Note: the PDK is modified. The flow below ran on IHP SG13G2 with a modified .lib file, in which the cells' delays, pin capacitances and power were randomly rescaled. The results are therefore not those of the original IHP SG13G2. The other PDK files (.lef, .gds, wire RC) are unchanged.

<file path="src/rtl/timing_pkg.sv">
// Shared machine-state and quarter encodings for the 4004 timing chain,
// plus the one-hot state decode also used by the decode board.
package timing_pkg;

    typedef enum logic [2:0] {
        ST_A1 = 3'd0,
        ST_A2 = 3'd1,
        ST_A3 = 3'd2,
        ST_M1 = 3'd3,
        ST_M2 = 3'd4,
        ST_X1 = 3'd5,
        ST_X2 = 3'd6,
        ST_X3 = 3'd7
    } mstate_t;

    typedef enum logic [1:0] {
        Q0 = 2'd0,
        Q1 = 2'd1,
        Q2 = 2'd2,
        Q3 = 2'd3
    } quarter_t;

    // Bit n is set for machine state n, so bit 0 is A1 and bit 7 is X3.
    function automatic logic [7:0] state_onehot(input mstate_t s);
        logic [7:0] oh;
        oh    = '0;
        oh[s] = 1'b1;
        return oh;
    endfunction

endpackage

</file>
<file path="src/rtl/phase_div.sv">
// Tick and quarter counters: divides sysclk into four quarters per state
// and flags the edge on which the machine state must advance.
import timing_pkg::*;

module phase_div #(
    parameter int TICKS_PER_PHASE = 1
) (
    input  logic     sysclk,
    input  logic     poc,
    output quarter_t quarter,
    output quarter_t quarter_nxt,
    output logic     state_adv
);

    localparam int TW = (TICKS_PER_PHASE > 1) ? $clog2(TICKS_PER_PHASE) : 1;
    localparam logic [TW-1:0] TICK_LAST = TW'(TICKS_PER_PHASE - 1);

    logic [TW-1:0] tick;
    logic [TW-1:0] tick_nxt;
    logic          tick_wrap;

    always_comb begin
        tick_wrap   = (tick == TICK_LAST);
        tick_nxt    = tick;
        quarter_nxt = quarter;
        if (tick_wrap) begin
            tick_nxt    = '0;
            quarter_nxt = quarter_t'(quarter + 2'd1);
        end else begin
            tick_nxt    = tick + 1'b1;
        end
        state_adv = tick_wrap && (quarter == Q3);
    end

    always_ff @(posedge sysclk or posedge poc) begin
        if (poc) begin
            tick    <= '0;
            quarter <= Q0;
        end else begin
            tick    <= tick_nxt;
            quarter <= quarter_nxt;
        end
    end

endmodule

</file>
<file path="src/rtl/timing_gen.sv">
// 4004 machine-cycle timing generator: two-phase clocks, state strobes,
// power-on clear stretch and once-per-cycle TEST sampling.
//
//  state | meaning
//  ------+------------------------------------------
//  A1    | address nibble 1 out, a12 high
//  A2    | address nibble 2 out, a22 high
//  A3    | address nibble 3 out, a32 high
//  M1    | opcode high nibble in, m12 high
//  M2    | opcode low nibble in, m22 high
//  X1    | execute 1, x12 high
//  X2    | execute 2, x22 high, x21_clk2 strobe in q2
//  X3    | execute 3, x32 high, sync_n low, TEST sampled at q2
import timing_pkg::*;

module timing_gen #(
    parameter int TICKS_PER_PHASE = 1,
    parameter int POC_CYCLES      = 8
) (
    input  logic sysclk,
    input  logic poc,
    input  logic test_i,
    output logic clk1,
    output logic clk2,
    output logic a12,
    output logic a22,
    output logic a32,
    output logic m12,
    output logic m22,
    output logic x12,
    output logic x22,
    output logic x32,
    output logic x21_clk2,
    output logic x31_clk2,
    output logic sync_n,
    output logic poc_o,
    output logic test_o
);

    localparam int PW = $clog2(POC_CYCLES + 1);
    localparam logic [PW-1:0] POC_LAST = PW'(POC_CYCLES);

    quarter_t      quarter;
    quarter_t      quarter_nxt;
    logic          state_adv;
    mstate_t       state;
    mstate_t       state_nxt;
    logic [PW-1:0] poc_cnt;
    logic [PW-1:0] poc_cnt_nxt;
    logic          test_s1;
    logic          test_s2;
    logic          x3q2_entry;
    logic [7:0]    flags;
    logic [7:0]    flags_nxt;
    logic          clk1_nxt;
    logic          clk2_nxt;
    logic          x21_nxt;
    logic          x31_nxt;
    logic          sync_n_nxt;
    logic          poc_o_nxt;
    logic          test_o_nxt;

    phase_div #(
        .TICKS_PER_PHASE(TICKS_PER_PHASE)
    ) u_phase_div (
        .sysclk      (sysclk),
        .poc         (poc),
        .quarter     (quarter),
        .quarter_nxt (quarter_nxt),
        .state_adv   (state_adv)
    );

    assign {x32, x22, x12, m22, m12, a32, a22, a12} = flags;

    // Every output is decoded from the next counter values and registered,
    // so it changes on the same edge as the counters and cannot glitch.
    always_comb begin
        state_nxt   = state;
        poc_cnt_nxt = poc_cnt;
        if (state_adv) begin
            state_nxt = mstate_t'(state + 3'd1);
            if ((state == ST_X3) && (poc_cnt != POC_LAST)) begin
                poc_cnt_nxt = poc_cnt + 1'b1;
            end
        end

        x3q2_entry = (state_nxt == ST_X3) && (quarter_nxt == Q2) &&
                     !((state == ST_X3) && (quarter == Q2));

        flags_nxt  = state_onehot(state_nxt);
        clk1_nxt   = (quarter_nxt == Q0);
        clk2_nxt   = (quarter_nxt == Q2);
        x21_nxt    = !((state_nxt == ST_X2) && (quarter_nxt == Q2));
        x31_nxt    = !((state_nxt == ST_X3) && (quarter_nxt == Q2));
        sync_n_nxt = (state_nxt != ST_X3);
        poc_o_nxt  = poc_o && (poc_cnt_nxt != POC_LAST);
        test_o_nxt = x3q2_entry ? test_s2 : test_o;
    end

    always_ff @(posedge sysclk or posedge poc) begin
        if (poc) begin
            state    <= ST_A1;
            poc_cnt  <= '0;
            test_s1  <= 1'b0;
            test_s2  <= 1'b0;
            flags    <= state_onehot(ST_A1);
            clk1     <= 1'b1;
            clk2     <= 1'b0;
            x21_clk2 <= 1'b1;
            x31_clk2 <= 1'b1;
            sync_n   <= 1'b1;
            poc_o    <= 1'b1;
            test_o   <= 1'b0;
        end else begin
            state    <= state_nxt;
            poc_cnt  <= poc_cnt_nxt;
            test_s1  <= test_i;
            test_s2  <= test_s1;
            flags    <= flags_nxt;
            clk1     <= clk1_nxt;
            clk2     <= clk2_nxt;
            x21_clk2 <= x21_nxt;
            x31_clk2 <= x31_nxt;
            sync_n   <= sync_n_nxt;
            poc_o    <= poc_o_nxt;
            test_o   <= test_o_nxt;
        end
    end

endmodule

</file>
<file path="config.mk">
export PLATFORM = ihp-sg13g2
export DESIGN_NAME = timing_gen
export DESIGN_NICKNAME = d
export VERILOG_FILES = /design/src/rtl/timing_pkg.sv /design/src/rtl/phase_div.sv /design/src/rtl/timing_gen.sv
export SDC_FILE = /design/constraint.sdc
export NUM_CORES = 1
export LEC_CHECK = 0
export BUFFER_PORTS_ARGS = -buffer_cell sg13g2_buf_2
export CAP_MARGIN = 25
export CORE_MARGIN = 17
export CORE_UTILIZATION = 45
export DETAILED_ROUTE_END_ITERATION = 10
export LIB_FILES = /design/modified/sg13g2_stdcell_typ_1p20V_25C.lib
export PLACE_DENSITY_LB_ADDON = 0.2
export SLEW_MARGIN = 5
export SYNTH_ARGS = -nofsm -noshare
export SYNTH_HDL_FRONTEND = slang
export SYNTH_HIERARCHICAL = 1
export SYNTH_SLANG_ARGS = --single-unit
</file>
<file path="constraint.sdc">
create_clock -name sysclk -period 2.2 [get_ports sysclk]
set_input_delay 0.22 -clock sysclk [delete_from_list [all_inputs] [get_ports sysclk]]
set_output_delay 0.22 -clock sysclk [all_outputs]
set_load 0.02 [all_outputs]
</file>
<file path="ihp-sg13g2_excerpts/config.mk">
# Excerpt of ihp-sg13g2/config.mk
# The design's config.mk overrides what is set with ?=.
export DONT_USE_CELLS += \
sg13g2_lgcp_1 \
sg13g2_sighold \
sg13g2_slgcp_1 \
sg13g2_dfrbp_2
export IO_PLACER_V ?= Metal2
export IO_PLACER_H ?= Metal3
export CORE_MARGIN ?= 17.5
export PLACE_DENSITY ?= 0.65
export MIN_ROUTING_LAYER    ?= Metal2
export MAX_ROUTING_LAYER    ?= Metal5
</file>
<file path="ihp-sg13g2_excerpts/tech.lef">
# Excerpt of ihp-sg13g2/lef/sg13g2_tech.lef
LAYER Metal1
  TYPE ROUTING ;
  DIRECTION HORIZONTAL ;
  PITCH 0.42 ;
  WIDTH 0.16 ;
END Metal1
LAYER Metal2
  TYPE ROUTING ;
  DIRECTION VERTICAL ;
  PITCH 0.48 ;
  WIDTH 0.20 ;
END Metal2
LAYER Metal3
  TYPE ROUTING ;
  DIRECTION HORIZONTAL ;
  PITCH 0.42 ;
  WIDTH 0.20 ;
END Metal3
LAYER Metal4
  TYPE ROUTING ;
  DIRECTION VERTICAL ;
  PITCH 0.48 ;
  WIDTH 0.20 ;
END Metal4
LAYER Metal5
  TYPE ROUTING ;
  DIRECTION HORIZONTAL ;
  PITCH 0.42 ;
  WIDTH 0.20 ;
END Metal5
# Excerpt of ihp-sg13g2/lef/sg13g2_stdcell.lef
SITE CoreSite
  CLASS CORE ;
  SIZE 0.48 BY 3.78 ;
END CoreSite
</file>
<file path="ihp-sg13g2_excerpts/setRC.tcl">
# Excerpt of ihp-sg13g2/setRC.tcl
# kohm/um and pF/um, for estimates until the routed wires are extracted.
set_layer_rc -layer Metal2 -resistance 2.53519E-03 -capacitance 1.69121E-04
set_layer_rc -layer Metal3 -resistance 1.54329E-03 -capacitance 1.82832E-04
set_layer_rc -layer Metal4 -resistance 6.31424E-04 -capacitance 1.66454E-04
set_layer_rc -layer Metal5 -resistance 6.84051E-04 -capacitance 8.57431E-05
set_wire_rc -signal -resistance 2.07259E-03 -capacitance 1.73072E-04
set_wire_rc -clock -resistance 2.48603E-03 -capacitance 1.44812E-04
</file>
<file path="ihp-sg13g2_excerpts/modified/cells.lib">
/* modified .lib (not the original values) */
/* An excerpt, not the whole library; the values are the modified ones that the flow read. Cells:
   for some kinds of gate, the type with the most total area after synthesis of run 1. It also
   covers part of the worst setup path after synthesis of run 1. Delay tables are given for some
   arcs of that path, cut to the rows and columns near its slews and loads. Of an arc's conditions,
   only those that set its delay on the path are kept. Further tables are examples, with their first
   few index points only. Everything else is left out. */
/* /design/modified/sg13g2_stdcell_typ_1p20V_25C.lib (modified) */
library (sg13g2_stdcell_typ_1p20V_25C) {
  delay_model : table_lookup;
  capacitive_load_unit (1,pf);
  leakage_power_unit : "1pW";
  time_unit : "1ns";
  voltage_unit : "1V";
  input_threshold_pct_fall : 50;
  input_threshold_pct_rise : 50;
  nom_voltage : 1.2;
  output_threshold_pct_fall : 50;
  output_threshold_pct_rise : 50;
  slew_lower_threshold_pct_fall : 20;
  slew_lower_threshold_pct_rise : 20;
  slew_upper_threshold_pct_fall : 80;
  slew_upper_threshold_pct_rise : 80;
  power_lut_template (POWER_7x7ds1) {
    variable_1 : input_transition_time;
    variable_2 : total_output_net_capacitance;
  }
  lu_table_template (TIMING_DELAY_7x7ds1) {
    variable_1 : input_net_transition;
    variable_2 : total_output_net_capacitance;
  }
  power_lut_template (passive_POWER_7x1ds1) {
    variable_1 : input_transition_time;
  }
  cell (sg13g2_a22oi_1) {
    area : 10.8486;
    cell_leakage_power : 98.5941;
    pin (Y) {
      direction : "output";
      function : "!((A1*A2)+(B1*B2))";
      timing () {
        related_pin : "A1";
        timing_sense : negative_unate;
        timing_type : combinational;
        cell_rise (TIMING_DELAY_7x7ds1) {
          index_1 ("0.0186, 0.0966");
          index_2 ("0.001, 0.0234, 0.039");
          values ( \
            "0.0546161, 0.187406, 0.278498", \
            "0.0828483, 0.221045, 0.312514" \
          );
        }
      }
    }
    pin (A1) {
      direction : "input";
      capacitance : 0.0037864;
    }
    pin (A2) {
      direction : "input";
      capacitance : 0.00377674;
    }
    pin (B1) {
      direction : "input";
      capacitance : 0.0037062;
    }
    pin (B2) {
      direction : "input";
      capacitance : 0.00367878;
    }
  }
  cell (sg13g2_and2_1) {
    area : 9.072;
    pin (X) {
      direction : "output";
      function : "(A*B)";
      timing () {
        related_pin : "A";
        timing_sense : positive_unate;
        timing_type : combinational;
        cell_rise (TIMING_DELAY_7x7ds1) {
          index_1 ("0.0186, 0.0966, 0.174");
          index_2 ("0.0234, 0.039");
          values ( \
            "0.137784, 0.182361", \
            "0.17161, 0.216109", \
            "0.193999, 0.238729" \
          );
        }
      }
    }
    pin (A) {
      direction : "input";
      capacitance : 0.00256799;
    }
    pin (B) {
      direction : "input";
      capacitance : 0.00256148;
    }
  }
  cell (sg13g2_and3_1) {
    area : 12.7008;
    cell_leakage_power : 111.463;
    pin (X) {
      direction : "output";
      function : "(A*B*C)";
    }
    pin (A) {
      direction : "input";
      capacitance : 0.00256108;
    }
    pin (B) {
      direction : "input";
      capacitance : 0.00253955;
    }
    pin (C) {
      direction : "input";
      capacitance : 0.0025477;
    }
  }
  cell (sg13g2_dfrbpq_1) {
    area : 48.9888;
    cell_leakage_power : 285.889;
    pin (Q) {
      direction : "output";
      function : "IQ";
      timing () {
        related_pin : "CLK";
        timing_sense : non_unate;
        timing_type : rising_edge;
        cell_rise (TIMING_DELAY_7x7ds1) {
          index_1 ("0.0186, 0.0966");
          index_2 ("0.001, 0.0234, 0.039");
          values ( \
            "0.148496, 0.210478, 0.251628", \
            "0.184189, 0.246717, 0.287977" \
          );
        }
      }
    }
    pin (CLK) {
      direction : "input";
      capacitance : 0.00299125;
      internal_power () {
        rise_power (passive_POWER_7x1ds1) {
          index_1 ("0.0186, 0.0966, 0.174");
          values ( \
            "0.0135876, 0.0131124, 0.0131449" \
          );
        }
      }
    }
    pin (D) {
      direction : "input";
      capacitance : 0.00153319;
    }
    pin (RESET_B) {
      direction : "input";
      capacitance : 0.00549359;
    }
    ff (IQ,IQN) {
      clear : "RESET_B'";
      clocked_on : "CLK";
      next_state : "D";
    }
  }
  cell (sg13g2_inv_1) {
    area : 5.4432;
    cell_leakage_power : 27.7214;
    pin (Y) {
      direction : "output";
      function : "!(A)";
      internal_power () {
        related_pin : "A";
        rise_power (POWER_7x7ds1) {
          index_1 ("0.0186, 0.0966, 0.174");
          index_2 ("0.001, 0.0234, 0.039");
          values ( \
            "0.00212572, 0.00273354, 0.00272518", \
            "0.00212509, 0.00239519, 0.00250251", \
            "0.00238196, 0.00231721, 0.00238204" \
          );
        }
      }
    }
    pin (A) {
      direction : "input";
      capacitance : 0.00332624;
    }
  }
  cell (sg13g2_inv_2) {
    area : 7.2576;
    pin (Y) {
      direction : "output";
      function : "!(A)";
      timing () {
        related_pin : "A";
        timing_sense : negative_unate;
        timing_type : combinational;
        cell_fall (TIMING_DELAY_7x7ds1) {
          index_1 ("0.174, 0.3294, 0.6408");
          index_2 ("0.001, 0.0468");
          values ( \
            "0.0330809, 0.116416", \
            "0.0415283, 0.155445", \
            "0.0529732, 0.213121" \
          );
        }
      }
    }
    pin (A) {
      direction : "input";
      capacitance : 0.00658286;
    }
  }
  cell (sg13g2_mux2_1) {
    area : 18.144;
    cell_leakage_power : 199.535;
    pin (X) {
      direction : "output";
      function : "(!S*A0)+(S*A1)";
      timing () {
        related_pin : "S";
        timing_sense : negative_unate;
        timing_type : combinational;
        when : "(A0 * !A1)";
        cell_fall (TIMING_DELAY_7x7ds1) {
          index_1 ("0.0186, 0.0966");
          index_2 ("0.001, 0.0234");
          values ( \
            "0.115044, 0.169888", \
            "0.142753, 0.197538" \
          );
        }
      }
    }
    pin (A0) {
      direction : "input";
      capacitance : 0.00258591;
    }
    pin (A1) {
      direction : "input";
      capacitance : 0.00268269;
    }
    pin (S) {
      direction : "input";
      capacitance : 0.00469679;
    }
  }
  cell (sg13g2_nand2_1) {
    area : 7.2576;
    cell_leakage_power : 44.6851;
    pin (Y) {
      direction : "output";
      function : "!(A*B)";
    }
    pin (A) {
      direction : "input";
      capacitance : 0.00395372;
    }
    pin (B) {
      direction : "input";
      capacitance : 0.00408002;
    }
  }
  cell (sg13g2_nand4_1) {
    area : 10.8864;
    pin (Y) {
      direction : "output";
      function : "!(A*B*C*D)";
      timing () {
        related_pin : "B";
        timing_sense : negative_unate;
        timing_type : combinational;
        cell_rise (TIMING_DELAY_7x7ds1) {
          index_1 ("0.0186, 0.0966");
          index_2 ("0.001, 0.0234");
          values ( \
            "0.0221828, 0.0672063", \
            "0.0425198, 0.0981021" \
          );
        }
      }
    }
    pin (A) {
      direction : "input";
      capacitance : 0.00393331;
    }
    pin (B) {
      direction : "input";
      capacitance : 0.00412417;
    }
    pin (C) {
      direction : "input";
      capacitance : 0.00414983;
    }
    pin (D) {
      direction : "input";
      capacitance : 0.0041091;
    }
  }
  cell (sg13g2_nor3_1) {
    area : 9.072;
    cell_leakage_power : 78.9198;
    pin (Y) {
      direction : "output";
      function : "!(A+B+C)";
      timing () {
        related_pin : "A";
        timing_sense : negative_unate;
        timing_type : combinational;
        cell_rise (TIMING_DELAY_7x7ds1) {
          index_1 ("0.0186, 0.0966, 0.174");
          index_2 ("0.001, 0.0234, 0.039");
          values ( \
            "0.0644839, 0.231506, 0.346199", \
            "0.0859656, 0.254507, 0.36956", \
            "0.0990116, 0.272734, 0.387967" \
          );
        }
      }
    }
    pin (A) {
      direction : "input";
      capacitance : 0.00292065;
    }
    pin (B) {
      direction : "input";
      capacitance : 0.00293159;
    }
    pin (C) {
      direction : "input";
      capacitance : 0.0028118;
    }
  }
  cell (sg13g2_or3_2) {
    area : 14.5152;
    cell_leakage_power : 146.531;
    pin (X) {
      direction : "output";
      function : "(A+B+C)";
      timing () {
        related_pin : "A";
        timing_sense : positive_unate;
        timing_type : combinational;
        cell_rise (TIMING_DELAY_7x7ds1) {
          index_1 ("0.0186, 0.0966, 0.174");
          index_2 ("0.001, 0.0468");
          values ( \
            "0.049894, 0.0992444", \
            "0.0792242, 0.129048", \
            "0.100238, 0.151421" \
          );
        }
      }
    }
    pin (A) {
      direction : "input";
      capacitance : 0.00325797;
    }
    pin (B) {
      direction : "input";
      capacitance : 0.00317714;
    }
    pin (C) {
      direction : "input";
      capacitance : 0.00301985;
    }
  }
  cell (sg13g2_xnor2_1) {
    area : 14.5152;
    cell_leakage_power : 169.447;
    pin (Y) {
      direction : "output";
      function : "!(A^B)";
      timing () {
        related_pin : "A";
        timing_sense : non_unate;
        timing_type : combinational;
        cell_rise (TIMING_DELAY_7x7ds1) {
          index_1 ("0.0966, 0.174");
          index_2 ("0.001, 0.0234");
          values ( \
            "0.0884928, 0.23607", \
            "0.106971, 0.266076" \
          );
        }
      }
      internal_power () {
        related_pin : "B";
        rise_power (POWER_7x7ds1) {
          index_1 ("0.0186, 0.0966, 0.174");
          index_2 ("0.001, 0.0234, 0.039");
          values ( \
            "0.00755693, 0.00752552, 0.00735407", \
            "0.0072366, 0.00738636, 0.00734997", \
            "0.0072419, 0.00739961, 0.00734737" \
          );
        }
      }
    }
    pin (A) {
      direction : "input";
      capacitance : 0.00618397;
    }
    pin (B) {
      direction : "input";
      capacitance : 0.00559714;
    }
  }
}
</file>
The following results are with the modified .lib, not the original.
# After elaboration in Yosys (flattened, before gate mapping)
# Index checks and enable logic that the tools add are counted.
# W data, S select, Z words.
[totals] regBits=27 in_bits=3 output_inout_bits=15 wordCells=49
[op_classes] add_sub_neg=4 magnitude_cmp=2 n_eq_ne=9 n_mux=7 n_bitwise=1 n_reduce_logical=12
[op_table] op="$eq A3 B3 Y1 const B" n=3
[op_table] op="$logic_and A1 B1 Y1" n=8
[op_table] op="$mux W4" n=2
[op_table] op="$ne A4 B4 Y1 const B" n=2
[op_table] op="$eq A2 B2 Y1 const B" n=3
[op_table] op="$add A4 B1 Y4 const B" n=1
[op_table] op="$lt A3 B4 Y1 const B" n=1
[op_table] op="$add A3 B1 Y3 const B" n=1
[op_table] op="$demux W1 S3" n=1
[op_table] op="$ge A3 B1 Y1 const B" n=1
[op_table] op="$logic_not A1 Y1" n=3
[op_table] op="$mux W3" n=1
[op_table] op="$ne A3 B3 Y1 const B" n=1
[op_table] op="$add A2 B1 Y2 const B" n=1
[op_table] op="$logic_not A2 Y1" n=1
[op_table] op="$mux W1" n=2
[op_table] op="$mux W2" n=1
[op_table] op="$add A1 B1 Y1 const B" n=1
[op_table] op="$not A1 Y1" n=1

# Depth between registers and ports, before layout
# Gate-level depths: netlist of run 1.
[logic_depth] ltp_word=7 depth_mapped=5

# Hierarchy
# Netlist of run 1, hierarchy kept.
[modules_own_cells] module="timing_gen" n_inst=1 cells_per_inst=76 area_per_inst_um2=1674.7
[modules_own_cells] module="phase_div" n_inst=1 cells_per_inst=6 area_per_inst_um2=132.5

# Worst setup path after synthesis of run 1
# No wires, ideal clock.
[synth_path] kind="register to register" start="register u_phase_div.quarter[0]" end="register test_o" setup_ns=0.114 t_arrival_ns=0.782 required_time_ns=2.086 slack_ns=1.304 stages_incl_launch_ff=6 path_buffers=0 synth_period_minus_slack_ns=0.896 path_cell_list="dfrbpq_1 and2_1 xnor2_1 inv_2 nand4_1 mux2_1"
[synth_between] elab_chain_cells=6 word_cells_on_any_way=12
[synth_rtl] element="start, declared" line="phase_div.sv:10" source="output quarter_t quarter,"
[synth_rtl] element="start signal, assigned" line="phase_div.sv:41" source="quarter <= quarter_nxt;"
[synth_rtl] element="$eq A2 B2 Y1" line="phase_div.sv:32" source="state_adv = tick_wrap && (quarter == Q3);"
[synth_rtl] element="$logic_and A1 B1 Y1" line="phase_div.sv:32"
[synth_rtl] element="named net state_adv" line="timing_gen.sv:45" source="logic state_adv;"
[synth_rtl] element="$mux W3" line="timing_gen.sv:80" source="if (state_adv) begin"
[synth_rtl] element="named net state_nxt[0]" line="timing_gen.sv:47" source="mstate_t state_nxt;"
[synth_rtl] element="$eq A3 B3 Y1" line="timing_gen.sv:87" source="x3q2_entry = (state_nxt == ST_X3) && (quarter_nxt == Q2) &&"
[synth_rtl] element="$logic_and A1 B1 Y1 (2 in series)" line="timing_gen.sv:87"
[synth_rtl] element="end signal, assigned" line="timing_gen.sv:126" source="test_o <= test_o_nxt;"
[synth_rtl] element="end, declared" line="timing_gen.sv:37" source="output logic test_o"
# The timed path passes the listed nets, and every way through them passes these cells.
# A chain may end at the register's enable or synchronous reset.

# Worst setup path after layout of run 1
# Same ends and word-level chain as after synthesis.

# Cells and area after synthesis of run 1, for the excerpt's cell types
[synth_cell_usage] lib_cell="dfrbpq_1" n=26 area_um2=1273.7
[synth_cell_usage] lib_cell="xnor2_1" n=5 area_um2=72.6
[synth_cell_usage] lib_cell="inv_1" n=13 area_um2=70.8
[synth_cell_usage] lib_cell="nor3_1" n=6 area_um2=54.4
[synth_cell_usage] lib_cell="mux2_1" n=2 area_um2=36.3
[synth_cell_usage] lib_cell="nand2_1" n=4 area_um2=29.0
[synth_cell_usage] lib_cell="and3_1" n=2 area_um2=25.4
[synth_cell_usage] lib_cell="nand4_1" n=2 area_um2=21.8
[synth_cell_usage] lib_cell="and2_1" n=2 area_um2=18.1
[synth_cell_usage] lib_cell="or3_2" n=1 area_um2=14.5
[synth_cell_usage] lib_cell="a22oi_1" n=1 area_um2=10.8
[synth_cell_usage] lib_cell="inv_2" n=1 area_um2=7.3
[synth_cell_usage] lib_cell="other types (11)" n=17 area_um2=172.4
[synth_cell_usage] lib_cell="all cells" n=82 area_um2=1807.1

# Slew, load and delay along the worst setup path after synthesis of run 1
# No wires, ideal clock.
[synth_launch] kind="register to register" launch_clk_at_ns=0.0000
[synth_path_arcs] lib_cell="dfrbpq_1" pins="CLK->Q" edge_in_out="rise->rise" in_slew_ns=0.0000 output_load_pF=0.0154 cell_delay_ns=0.1798 t_out_ns=0.1798
[synth_path_arcs] lib_cell="and2_1" pins="A->X" edge_in_out="rise->rise" in_slew_ns=0.0689 output_load_pF=0.0273 cell_delay_ns=0.1707 t_out_ns=0.3505
[synth_path_arcs] lib_cell="xnor2_1" pins="A->Y" edge_in_out="rise->rise" in_slew_ns=0.1234 output_load_pF=0.0183 cell_delay_ns=0.2120 t_out_ns=0.5625
[synth_path_arcs] lib_cell="inv_2" pins="A->Y" edge_in_out="rise->fall" in_slew_ns=0.2019 output_load_pF=0.0142 cell_delay_ns=0.0603 t_out_ns=0.6228
[synth_path_arcs] lib_cell="nand4_1" pins="B->Y" edge_in_out="fall->rise" in_slew_ns=0.0441 output_load_pF=0.0047 cell_delay_ns=0.0369 t_out_ns=0.6597
[synth_path_arcs] lib_cell="mux2_1" pins="S->X" edge_in_out="rise->fall" in_slew_ns=0.0347 output_load_pF=0.0015 cell_delay_ns=0.1221 t_out_ns=0.7818
[synth_path_end] t_arrival_ns=0.7818 required_time_ns=2.0858 slack_ns=1.3040

The following results are with the modified .lib, not the original.
==> metrics, run 1 <==
Root Buffer buf_2; max cap viols 0; Routed Metal3 length around 1000 um; deepest clock path buffer count 2; endpoints failing hold 0; combinational power share 1.1%; worst rel slew slack 90.55%; reg2reg path depth 5; WL/cell approximately 21 um; final setup TNS 0 ns; nets 113; core area 0.003803 mm2; register bit total from synthesis 26; status completed; Die Y between 90 and 100 um; Starting DRT DRC Count 56; first-pass GRT wire length around 3800 um; initial antenna violation count 0; Finished Cell Area about 0.0021 mm2; CTS clk-pin slew, worst paths 0.07 ns; synthesized netlist net count 85; WL final 2353 um; Synth Cell Area 0.001807 mm2; IO buf count 17; P_leak 105.1 nW; vias in the first global route 620; post-detail-place hpwl 1784 um; kind of critical path register to register; Mapped Avg Cell Area approximately 22 um2; total gr overflow 0; WL Metal4 5 um; die area 0.009481 mm2; Fin Hold WS 0.09615 ns; arrival time at the worst endpoint 1.11 ns; final worst-path cycle share between 40% and 50%; Setup Skew ~0.0065 ns; sw power 0.1046 mW; Clock Latency Late Sink 0.19 ns; Inst Count DP just over 100; GP Congestion 0.4509; CTS Sinks 26; Flop pwr share 81.5%; chip width 97.37 um; CP required 2.29 ns; Mapped Cells 82; largest net degree at the start of global routing 9; Metal2 WL around 1300 um; Int Pwr around 0.83 mW; number of diodes 0; CTS buffer count 5; final std cells w/o fill 110; cts hold-fix bufs 0; CTS tree done; DP Area approximately 0.0020 mm2; Resize count post-CTS 0; Fmax 0.9815 GHz; area added between synthesis and finish 13.65%; WHS Path Cells 1; Total GRT Usage 3.890%; tap cells 0; switch share between 10% and 20%; unrepaired setup endpoints after global routing false; routed vias/inst 5.536; Slew @ Worst Pin around 0.24 ns; Top FF cell, synth dfrbpq_1; CP startpoint kind register; share of layout cells above drive strength 1 24.55%; initial core utilization a little under half; Final ANT Viol Nets 0; Worst Hold Class input pin to register; # setup viols final 0; Clk pwr share 17.4%; top sig layer Metal4; Worst setup EP type register; Synth warnings 4; CTS H-tree depth 2; Max Slew Vio Count 0; number of fill cells in the layout 211; Seq/Total Area, Yosys 70.48%; register area 0.001274 mm2; fin crit period roughly 1.0 ns; max-fanout violation count 0; Post-CTS Setup Inserts 0; multi-input combinational cell area 455.4 um2; Peak VDD IR ~0.96 mV; I/O Pins 18; DRC viols 0; DRT Pass-1 Iters 4; power per cell area 455.4 mW/mm2; worst-path fanout max 7; library cells used by synthesis 23; total number of vias ~610; Site Rows 16
-- power groups by stage --
stage	sequential (mW)	clock, mW	combinational (mW)
6_report	0.763	0.162	0.0103
5_1_grt	0.760	0.184	0.0112
4_1_cts	0.762	0.166	0.0106
3_5_place_dp	0.777	0	0.0105
3_3_place_gp	0.777	0	0.0106
2_1_floorplan	0.777	0	0.00532
-- layout make-up --
cell class	instances	share of cell area [%]
multi-input combinational	42	22.17
timing repair buffer	21	8.922
clock buffer	7	3.092
sequential	26	62.01
inverter	14	3.799
-- cell families after synthesis --
logic type      synth area share [%]
mux                            2.008
xor+xnor                       5.623
flops                          70.48
compound gates                 1.102
simple gates                   16.47
buf+inv                        4.317
-- Yosys cell counts (2+ instances only) --
master	n	area, um2
dfrbpq_1	26	1274
inv_1	13	70.76
nor3_1	6	54.43
nor2_1	5	36.29
xnor2_1	5	72.58
nand2_1	4	29.03
and2_1	2	18.14
and3_1	2	25.40
mux2_1	2	36.29
nand3_1	2	18.14
nand4_1	2	21.77
xor2_1	2	29.03
-- placed cells by master (no fill, tap or decap), drive strengths merged --
cell type,count
or3,2
dfrbpq,26
nand3b,1
and3,2
a21oi,1
nand3,2
and4,1
nor3,6
inv,14
mux2,2
nand4,2
nand2,4
nor2b,1
xor2,2
and2,2
nor2,5
xnor2,5
a22oi,1
nor4,1
or2,1
buf,28
nand2b,1
-- metrics by stage --
step	power [mW]	setup WS [ns]	utilization, %
floorplan	0.7824	1.304	-
detailed placement	0.7872	1.206	52.34
finish	0.9353	1.181	54.01
global route	0.9555	1.095	54.01
global placement	0.7874	1.255	52.34
CTS	0.9390	1.181	54.01
-- worst max-delay path: stages, from the launching register on --
cell and delay (ns):
dfrbpq_1 0.22, and2_1 0.19, xnor2_1 0.21, inv_2 0.07, nand4_1 0.10, mux2_1 0.13
-- state kept, by name, summed over array words and instances (netlist names), 2 cells and up --
| register | cells |
|---|---|
| flags | 8 |
| poc_cnt | 4 |
| state | 3 |
| u_phase_div/quarter | 2 |
-- per-layer routing --
metal	vias to the layer above	GRT usage, %
Metal1	340	-
Metal2	267	10.02
Metal3	2	6.052
Metal4	0	0
Metal5	-	0
-- worst paths after layout --
| check | from | endpoint | slack (ns) |
|---|---|---|---|
| max in group asynchronous | poc | flags[1]$_DFF_PP0_ | 1.62 |
| min reg2reg | test_s1$_DFF_PP0_ | test_s2$_DFF_PP0_ | 0.19 |
| min | test_i | test_s1$_DFF_PP0_ | 0.1 |
| max | u_phase_div/quarter[0]$_DFF_PP0_ | test_o$_DFFE_PP0P_ | 1.18 |
| max reg2reg | u_phase_div/quarter[0]$_DFF_PP0_ | test_o$_DFFE_PP0P_ | 1.18 |
| min in group asynchronous | poc | u_phase_div/quarter[1]$_DFF_PP0_ | 0.22 |
No activity file was read; power rests on OpenSTA's default activity.
==> inputs of run 2 (changes only) <==
- ABC_AREA: default -> 1
- clock period: 2.2 -> 0.99 ns (I/O delays scaled with it)
The following results are with the modified .lib, not the original.
==> metrics, run 2 <==
IO buf count 17 (unchanged); chip width 98.45 um (+1.1%); Die Y 98.45 um (+1.1%); Clock Latency Late Sink 0.19 ns (about the same); nets 139 (+23%); register area 0.001277 mm2 (+0.28%); worst reg-to-reg setup slack 0.12 ns (-1.07 ns); fin crit period 0.8743 ns (-0.1445 ns); first-pass GRT wire length 4046 um (+6.0%); worst rel slew slack 92.78% (+2.2 points); largest family of logic cells by synthesized area simple AND/OR/NAND/NOR gates; CP startpoint kind register; Synth area leaders dfrbpq_1, nand2_1, inv_1, nand3_1, nor2_1; initial antenna violation count 0 (unchanged); CP delay by family, top simple AND/OR/NAND/NOR gates; Synth Cell Area 0.001869 mm2 (+3.4%); Int Pwr 1.851 mW (+120%); Slew @ Worst Pin 0.1811 ns (-0.05575 ns); Total GRT Usage 4.080% (+0.19 points); Final ANT Viol Nets 0 (unchanged); crit-path cells nand2_1, inv_1, nand2_2, nor2b_2, nand4_1, buf_2, nand2_1, nand2_1, nor2_1, nand2_1, nand2_1; CTS H-tree depth 2 (unchanged); most common cell after layout, fill and taps aside buf_2; share of layout cells above drive strength 1 27.94% (+3.4 points); # setup viols final 0 (unchanged); vias in the first global route 694 (+12%); post-detail-place hpwl 1865 um (+4.6%); I/O Pins 18 (unchanged); core area 0.003861 mm2 (+1.5%); Worst setup EP type register; Fmax 1.144 GHz (+17%); initial core utilization 48.40% (+0.88 points); top cells by count, synth dfrbpq_1, inv_1, nand2_1; library cells used by synthesis 16 (-30%); CTS Sinks 26 (unchanged); Setup Skew 0.003773 ns (-0.002682 ns); Mapped Avg Cell Area 18.32 um2 (-17%); tap cells 0 (unchanged); arrival time at the worst endpoint 0.97 ns (-0.14 ns); Seq/Total Area, Yosys 68.16% (-2.3 points); max-fanout violation count 0 (unchanged); Biggest register flags; max cap viols 0 (unchanged); CTS clk-pin slew, worst paths 0.07 ns (about the same); Mapped Cells 102 (+24%); register bit total from synthesis 26 (unchanged); area added between synthesis and finish 16.41%; max FFs per register 8 (unchanged); Site Rows 16 (unchanged); multi-input combinational cell area 446.3 um2 (-2.0%); kind of critical path register to register; Fin Hold WS 0.1057 ns (+0.009572 ns); Starting DRT DRC Count 50 (-11%); DRT Pass-1 Iters 4 (unchanged); most repeated library cell on the critical path nand2_1; switch share 11.04% (-0.15 points); post-synthesis mux area share 0% (-2.0 points); Peak VDD IR 6.746 mV (+610%); reg2reg path depth 11 (+6); total number of vias 661 (+8.5%); Root Buffer buf_2; P_leak 98.18 nW (-6.6%); power per cell area 956.5 mW/mm2 (+110%); Max Slew Vio Count 0 (unchanged); commonest cells after routing, fill and taps aside buf_2, inv_1, dfrbpq_1, nand2_1, buf_1; CTS buffer count 5 (unchanged); deepest clock path buffer count 2 (unchanged); max incr delay on CP 0.19 ns (-0.03 ns); Clk pwr share 17.1% (-0.3 points); Synth warnings 4 (unchanged); CTS tree done; number of diodes 0 (unchanged); Buf+Inv Stages, Crit Path 2 (+1); XOR/XNOR Fraction of Synth Area 0% (-5.6 points); combinational power share 1.2% (about the same); Top Registers flags (8), poc_cnt (4), state (3); CP required 1.08 ns (-1.21 ns); CP startpoint u_phase_div/quarter[0]$_DFF_PP0_; unrepaired setup endpoints after global routing false; endpoints failing hold 0 (unchanged); Top FF cell, synth dfrbpq_1; DRC viols 0 (unchanged); final worst-path cycle share 88.32% (+42 points); routed vias/inst 4.860 (-12%); WL/cell 17.74 um (-17%); synthesized netlist net count 105 (+24%); Flop pwr share 81.6% (about the same); largest net degree at the start of global routing 9 (unchanged); total gr overflow 0 (unchanged); number of fill cells in the layout 222 (+5.2%); reg-to-reg startpoint u_phase_div/quarter[0]$_DFF_PP0_; Critical Path Slowest Stage Cell dfrbpq_2; count leader, synth dfrbpq_1; status completed; largest area contributor in the netlist dfrbpq_1; WL final 2412 um (+2.5%); Worst Hold Class input pin to asynchronous set/reset pin; reg2reg end poc_o$_DFF_PP1_; top-area cell type share of the netlist area 68.16% (-2.3 points); Simple-Gate Fraction of Synth Area 23.88% (+7.4 points); die area 0.009691 mm2 (+2.2%); sw power 0.2297 mW (+120%); GP Congestion 0.4595 (+1.9%); worst-path fanout max 4 (-3); final setup TNS 0 ns (unchanged); compound-gate portion of the synthesized area 0% (-1.1 points)
[run 2: changes by cell type in the layout (fill, tap and decap cells not counted), moves of 3 or more]
cell / before / now
nand2_1: 4 / 20
inv_1: 13 / 24
nand3_1: 2 / 6
buf_1: 4 / 7
nand2_2: 0 / 3
xnor2_1: 5 / 0
[run 2: how the worst max path moves through the flow]
| stage | to | depth (start not counted) |
|---|---|---|
| floorplan | poc_o$_DFF_PP1_ | 10 |
| global placement | poc_o$_DFF_PP1_ | 10 |
| detailed placement | poc_o$_DFF_PP1_ | 10 |
| CTS | poc_o$_DFF_PP1_ | 10 |
| global route | poc_o$_DFF_PP1_ | 11 |
| finish | poc_o$_DFF_PP1_ | 11 |
[run 2: final cells by class]
class | instances | area share, %
clock buffers | 7 | 2.919
inverters | 26 | 6.839
multi-input cells | 50 | 20.52
flip-flops and latches | 26 | 58.72
repair buffers | 27 | 11.01
[run 2: repair_timing]
item / in CTS / in global routing
hold buffers: 1 / 0
setup endpoints to repair: 0 / 1
setup buffers: 0 / 4
gates resized for setup: 0 / 3
hold endpoints to repair: 1 / 0
[run 2: logic make-up (layout without fill, tap and decap cells)]
| group | Yosys count | in the layout |
|---|---|---|
| DFF | 26 | 26 |
| buffers and inverters | 26 | 60 |
| and+or+nand+nor | 50 | 50 |
[run 2: stage by stage]
stage	instances	power (mW)	setup WS [ns]	utilization, %	instance area [um2]
floorplan	102	1.739	0.1556	-	1869
global placement	124	1.750	0.1662	53.38	2061
detailed placement	124	1.751	0.1103	53.38	2061
CTS	132	2.098	0.08475	55.45	2141
global route	136	2.137	0.005479	56.34	2175
finish	136	2.081	0.1157	56.34	2175
[run 2: worst reg2reg max path, stage delays in order (launching register included)]
cell and delay, ns:
dfrbpq_2 0.19, nand2_1 0.03, inv_1 0.04, nand2_2 0.05, nor2b_2 0.07, nand4_1 0.10, buf_2 0.10, nand2_1 0.03
nand2_1 0.04, nor2_1 0.06, nand2_1 0.04, nand2_1 0.02
[run 2: layer usage]
metal,up-vias,global-route usage (%),wire length [um]
Metal5,-,0,0
Metal4,0,0,19
Metal3,6,6.469,1001
Metal1,396,-,-
Metal2,259,10.33,1391
[run 2: power groups by stage]
stage          clock [mW]  combinational (mW)  sequential, mW
3_5_place_dp            0              0.0242            1.73
4_1_cts             0.377              0.0267            1.69
5_1_grt             0.417              0.0285            1.69
6_report            0.357              0.0257            1.70
3_3_place_gp            0              0.0235            1.73
2_1_floorplan           0              0.0119            1.73
==> inputs of run 3 (changes only) <==
- clock period: 0.99 -> 1 ns (I/O delays scaled with it)
The following results are with the modified .lib, not the original.
==> metrics, run 3 (synthesis gave the netlist of run 2 again) <==
status completed; vias in the first global route 704 (+1.4%); # setup viols final 0 (unchanged); Peak VDD IR 11.11 mV (+65%); CTS clk-pin slew, worst paths 0.07 ns (about the same); worst-path fanout max 4 (unchanged); max FFs per register 8 (unchanged); CTS tree done; final setup TNS 0 ns (unchanged); Int Pwr 1.831 mW (-1.1%); CP startpoint kind register; CP startpoint u_phase_div/quarter[1]$_DFF_PP0_; Top Registers flags (8), poc_cnt (4), state (3); Slew @ Worst Pin 0.1838 ns (+0.002693 ns); worst reg-to-reg setup slack 0.07 ns (-0.04 ns); Worst Hold Class input pin to asynchronous set/reset pin; routed vias/inst 5.189 (+6.8%); CTS Sinks 26 (unchanged); IO buf count 17 (unchanged); Clock Latency Late Sink 0.19 ns (about the same); Clk pwr share 17.4% (+0.3 points); arrival time at the worst endpoint 1.01 ns (+0.04 ns); number of diodes 0 (unchanged); final worst-path cycle share 92.62% (+4.3 points); Final ANT Viol Nets 0 (unchanged); area added between synthesis and finish 14.95%; CP required 1.09 ns (about the same); CTS buffer count 5 (unchanged); Inst Count DP 122 (-1.6%); Metal2 WL 1444 um (+3.8%); reg2reg path depth 10 (-1); Root Buffer buf_2; total gr overflow 0 (unchanged); Max Slew Vio Count 0 (unchanged); I/O Pins 18 (unchanged); Fmax 1.080 GHz (-5.6%); kind of critical path register to register; max cap viols 0 (unchanged); DRC viols 0 (unchanged); Worst setup EP type register; share of layout cells above drive strength 1 28.79% (+0.85 points); total number of vias 685 (+3.6%); Biggest register flags; WL/cell 18.86 um (+6.3%); commonest cells after routing, fill and taps aside buf_2, inv_1, dfrbpq_1, nand2_1, nand3_1; die area 0.009691 mm2 (unchanged); unrepaired setup endpoints after global routing false; Starting DRT DRC Count 46 (-8.0%); post-detail-place hpwl 1889 um (+1.3%); initial core utilization 48.40% (unchanged); Setup Skew 0.005678 ns (+0.001905 ns); deepest clock path buffer count 2 (unchanged); initial antenna violation count 0 (unchanged); max-fanout violation count 0 (unchanged); switch share 11.33% (+0.29 points); largest net degree at the start of global routing 9 (unchanged); core area 0.003861 mm2 (unchanged); Flop pwr share 81.3% (-0.3 points); fin crit period 0.9262 ns (+0.05183 ns); Critical path destination poc_o$_DFF_PP1_; combinational power share 1.3% (about the same); reg2reg end poc_o$_DFF_PP1_; WL Metal4 38 um (+100%); sw power 0.2340 mW (+1.9%); Routed Metal3 length 1006 um (+0.50%); worst rel slew slack 92.67% (-0.11 points); Die Y 98.45 um (unchanged); final std cells w/o fill 132 (-2.9%); reg-to-reg startpoint u_phase_div/quarter[1]$_DFF_PP0_; P_leak 101.2 nW (+3.0%); GP Congestion 0.4600 (+0.11%); Site Rows 16 (unchanged); most common cell after layout, fill and taps aside buf_2; endpoints failing hold 0 (unchanged); chip width 98.45 um (unchanged); first-pass GRT wire length 4082 um (+0.89%); CTS H-tree depth 2 (unchanged); Total GRT Usage 4.080% (unchanged); power per cell area 961.5 mW/mm2 (+0.52%); DRT Pass-1 Iters 4 (unchanged); nets 135 (-2.9%); tap cells 0 (unchanged); WL final 2489 um (+3.2%)
-- run 3: worst max-delay path, stage by stage, from the launching register on --
cell,delay (ns)
dfrbpq_2,0.22
nand2_1,0.05
inv_1,0.04
nand2_2,0.06
nor2b_2,0.08
nand4_1,0.15
nor2_2,0.08
nand2b_1,0.06
nand2_2,0.03
nand2_1,0.04
nand2_1,0.02
-- run 3: how the worst min path moves through the flow --
stage	slack, ns	to	from	cells past startpoint
after global placement	0.17	test_s2$_DFF_PP0_	test_s1$_DFF_PP0_	0
after global routing	0.09	u_phase_div/quarter[1]$_DFF_PP0_	poc	2
final	0.11	u_phase_div/quarter[0]$_DFF_PP0_	poc	2
after detailed placement	0.18	test_s2$_DFF_PP0_	test_s1$_DFF_PP0_	0
after CTS	0.10	u_phase_div/quarter[0]$_DFF_PP0_	poc	2
after floorplan	0.13	test_s1$_DFF_PP0_	test_i	0
-- run 3: cell type report --
cell class,count,area [um2]
sequential,26,1277
fill,214,1713
timing repair buffer,23,208.7
inverter,26,148.8
clock buffer,7,63.50
multi-input combinational,50,450.0
-- run 3: what timing repair did --
action,4_1_cts,5_1_grt
hold buffers,1,0
setup buffers,0,2
resized for setup,0,3
endpoints found under the setup margin,0,2
endpoints found under the hold margin,1,0
-- run 3: layer usage --
layer   up-vias  global-route usage, %  share of wire [%]
Metal2      294                  11.00                 58
Metal3        6                  5.968                 40
Metal4        0                      0                1.5
Metal5        -                      0                  0
Metal1      385                      -                  -
-- run 3: through the flow --
stage	cell area, um2	util (%)	hold slack (ns)	power [mW]	setup slack [ns]
after floorplan	1869	-	0.1306	1.722	0.1656
after global placement	2047	53.01	0.1748	1.733	0.1132
after detailed placement	2047	53.01	0.1788	1.733	0.05609
after CTS	2126	55.08	0.1004	2.077	0.03071
after global routing	2148	55.64	0.09034	2.112	0.002683
final	2148	55.64	0.1098	2.066	0.07382
-- run 3: power groups by stage --
stage          Combinational (mW)  Clock [mW]  Sequential, mW
3_3_place_gp               0.0234           0            1.71
3_5_place_dp               0.0240           0            1.71
4_1_cts                    0.0266       0.375            1.68
5_1_grt                    0.0287       0.409            1.67
6_report                   0.0259       0.360            1.68
2_1_floorplan              0.0118           0            1.71
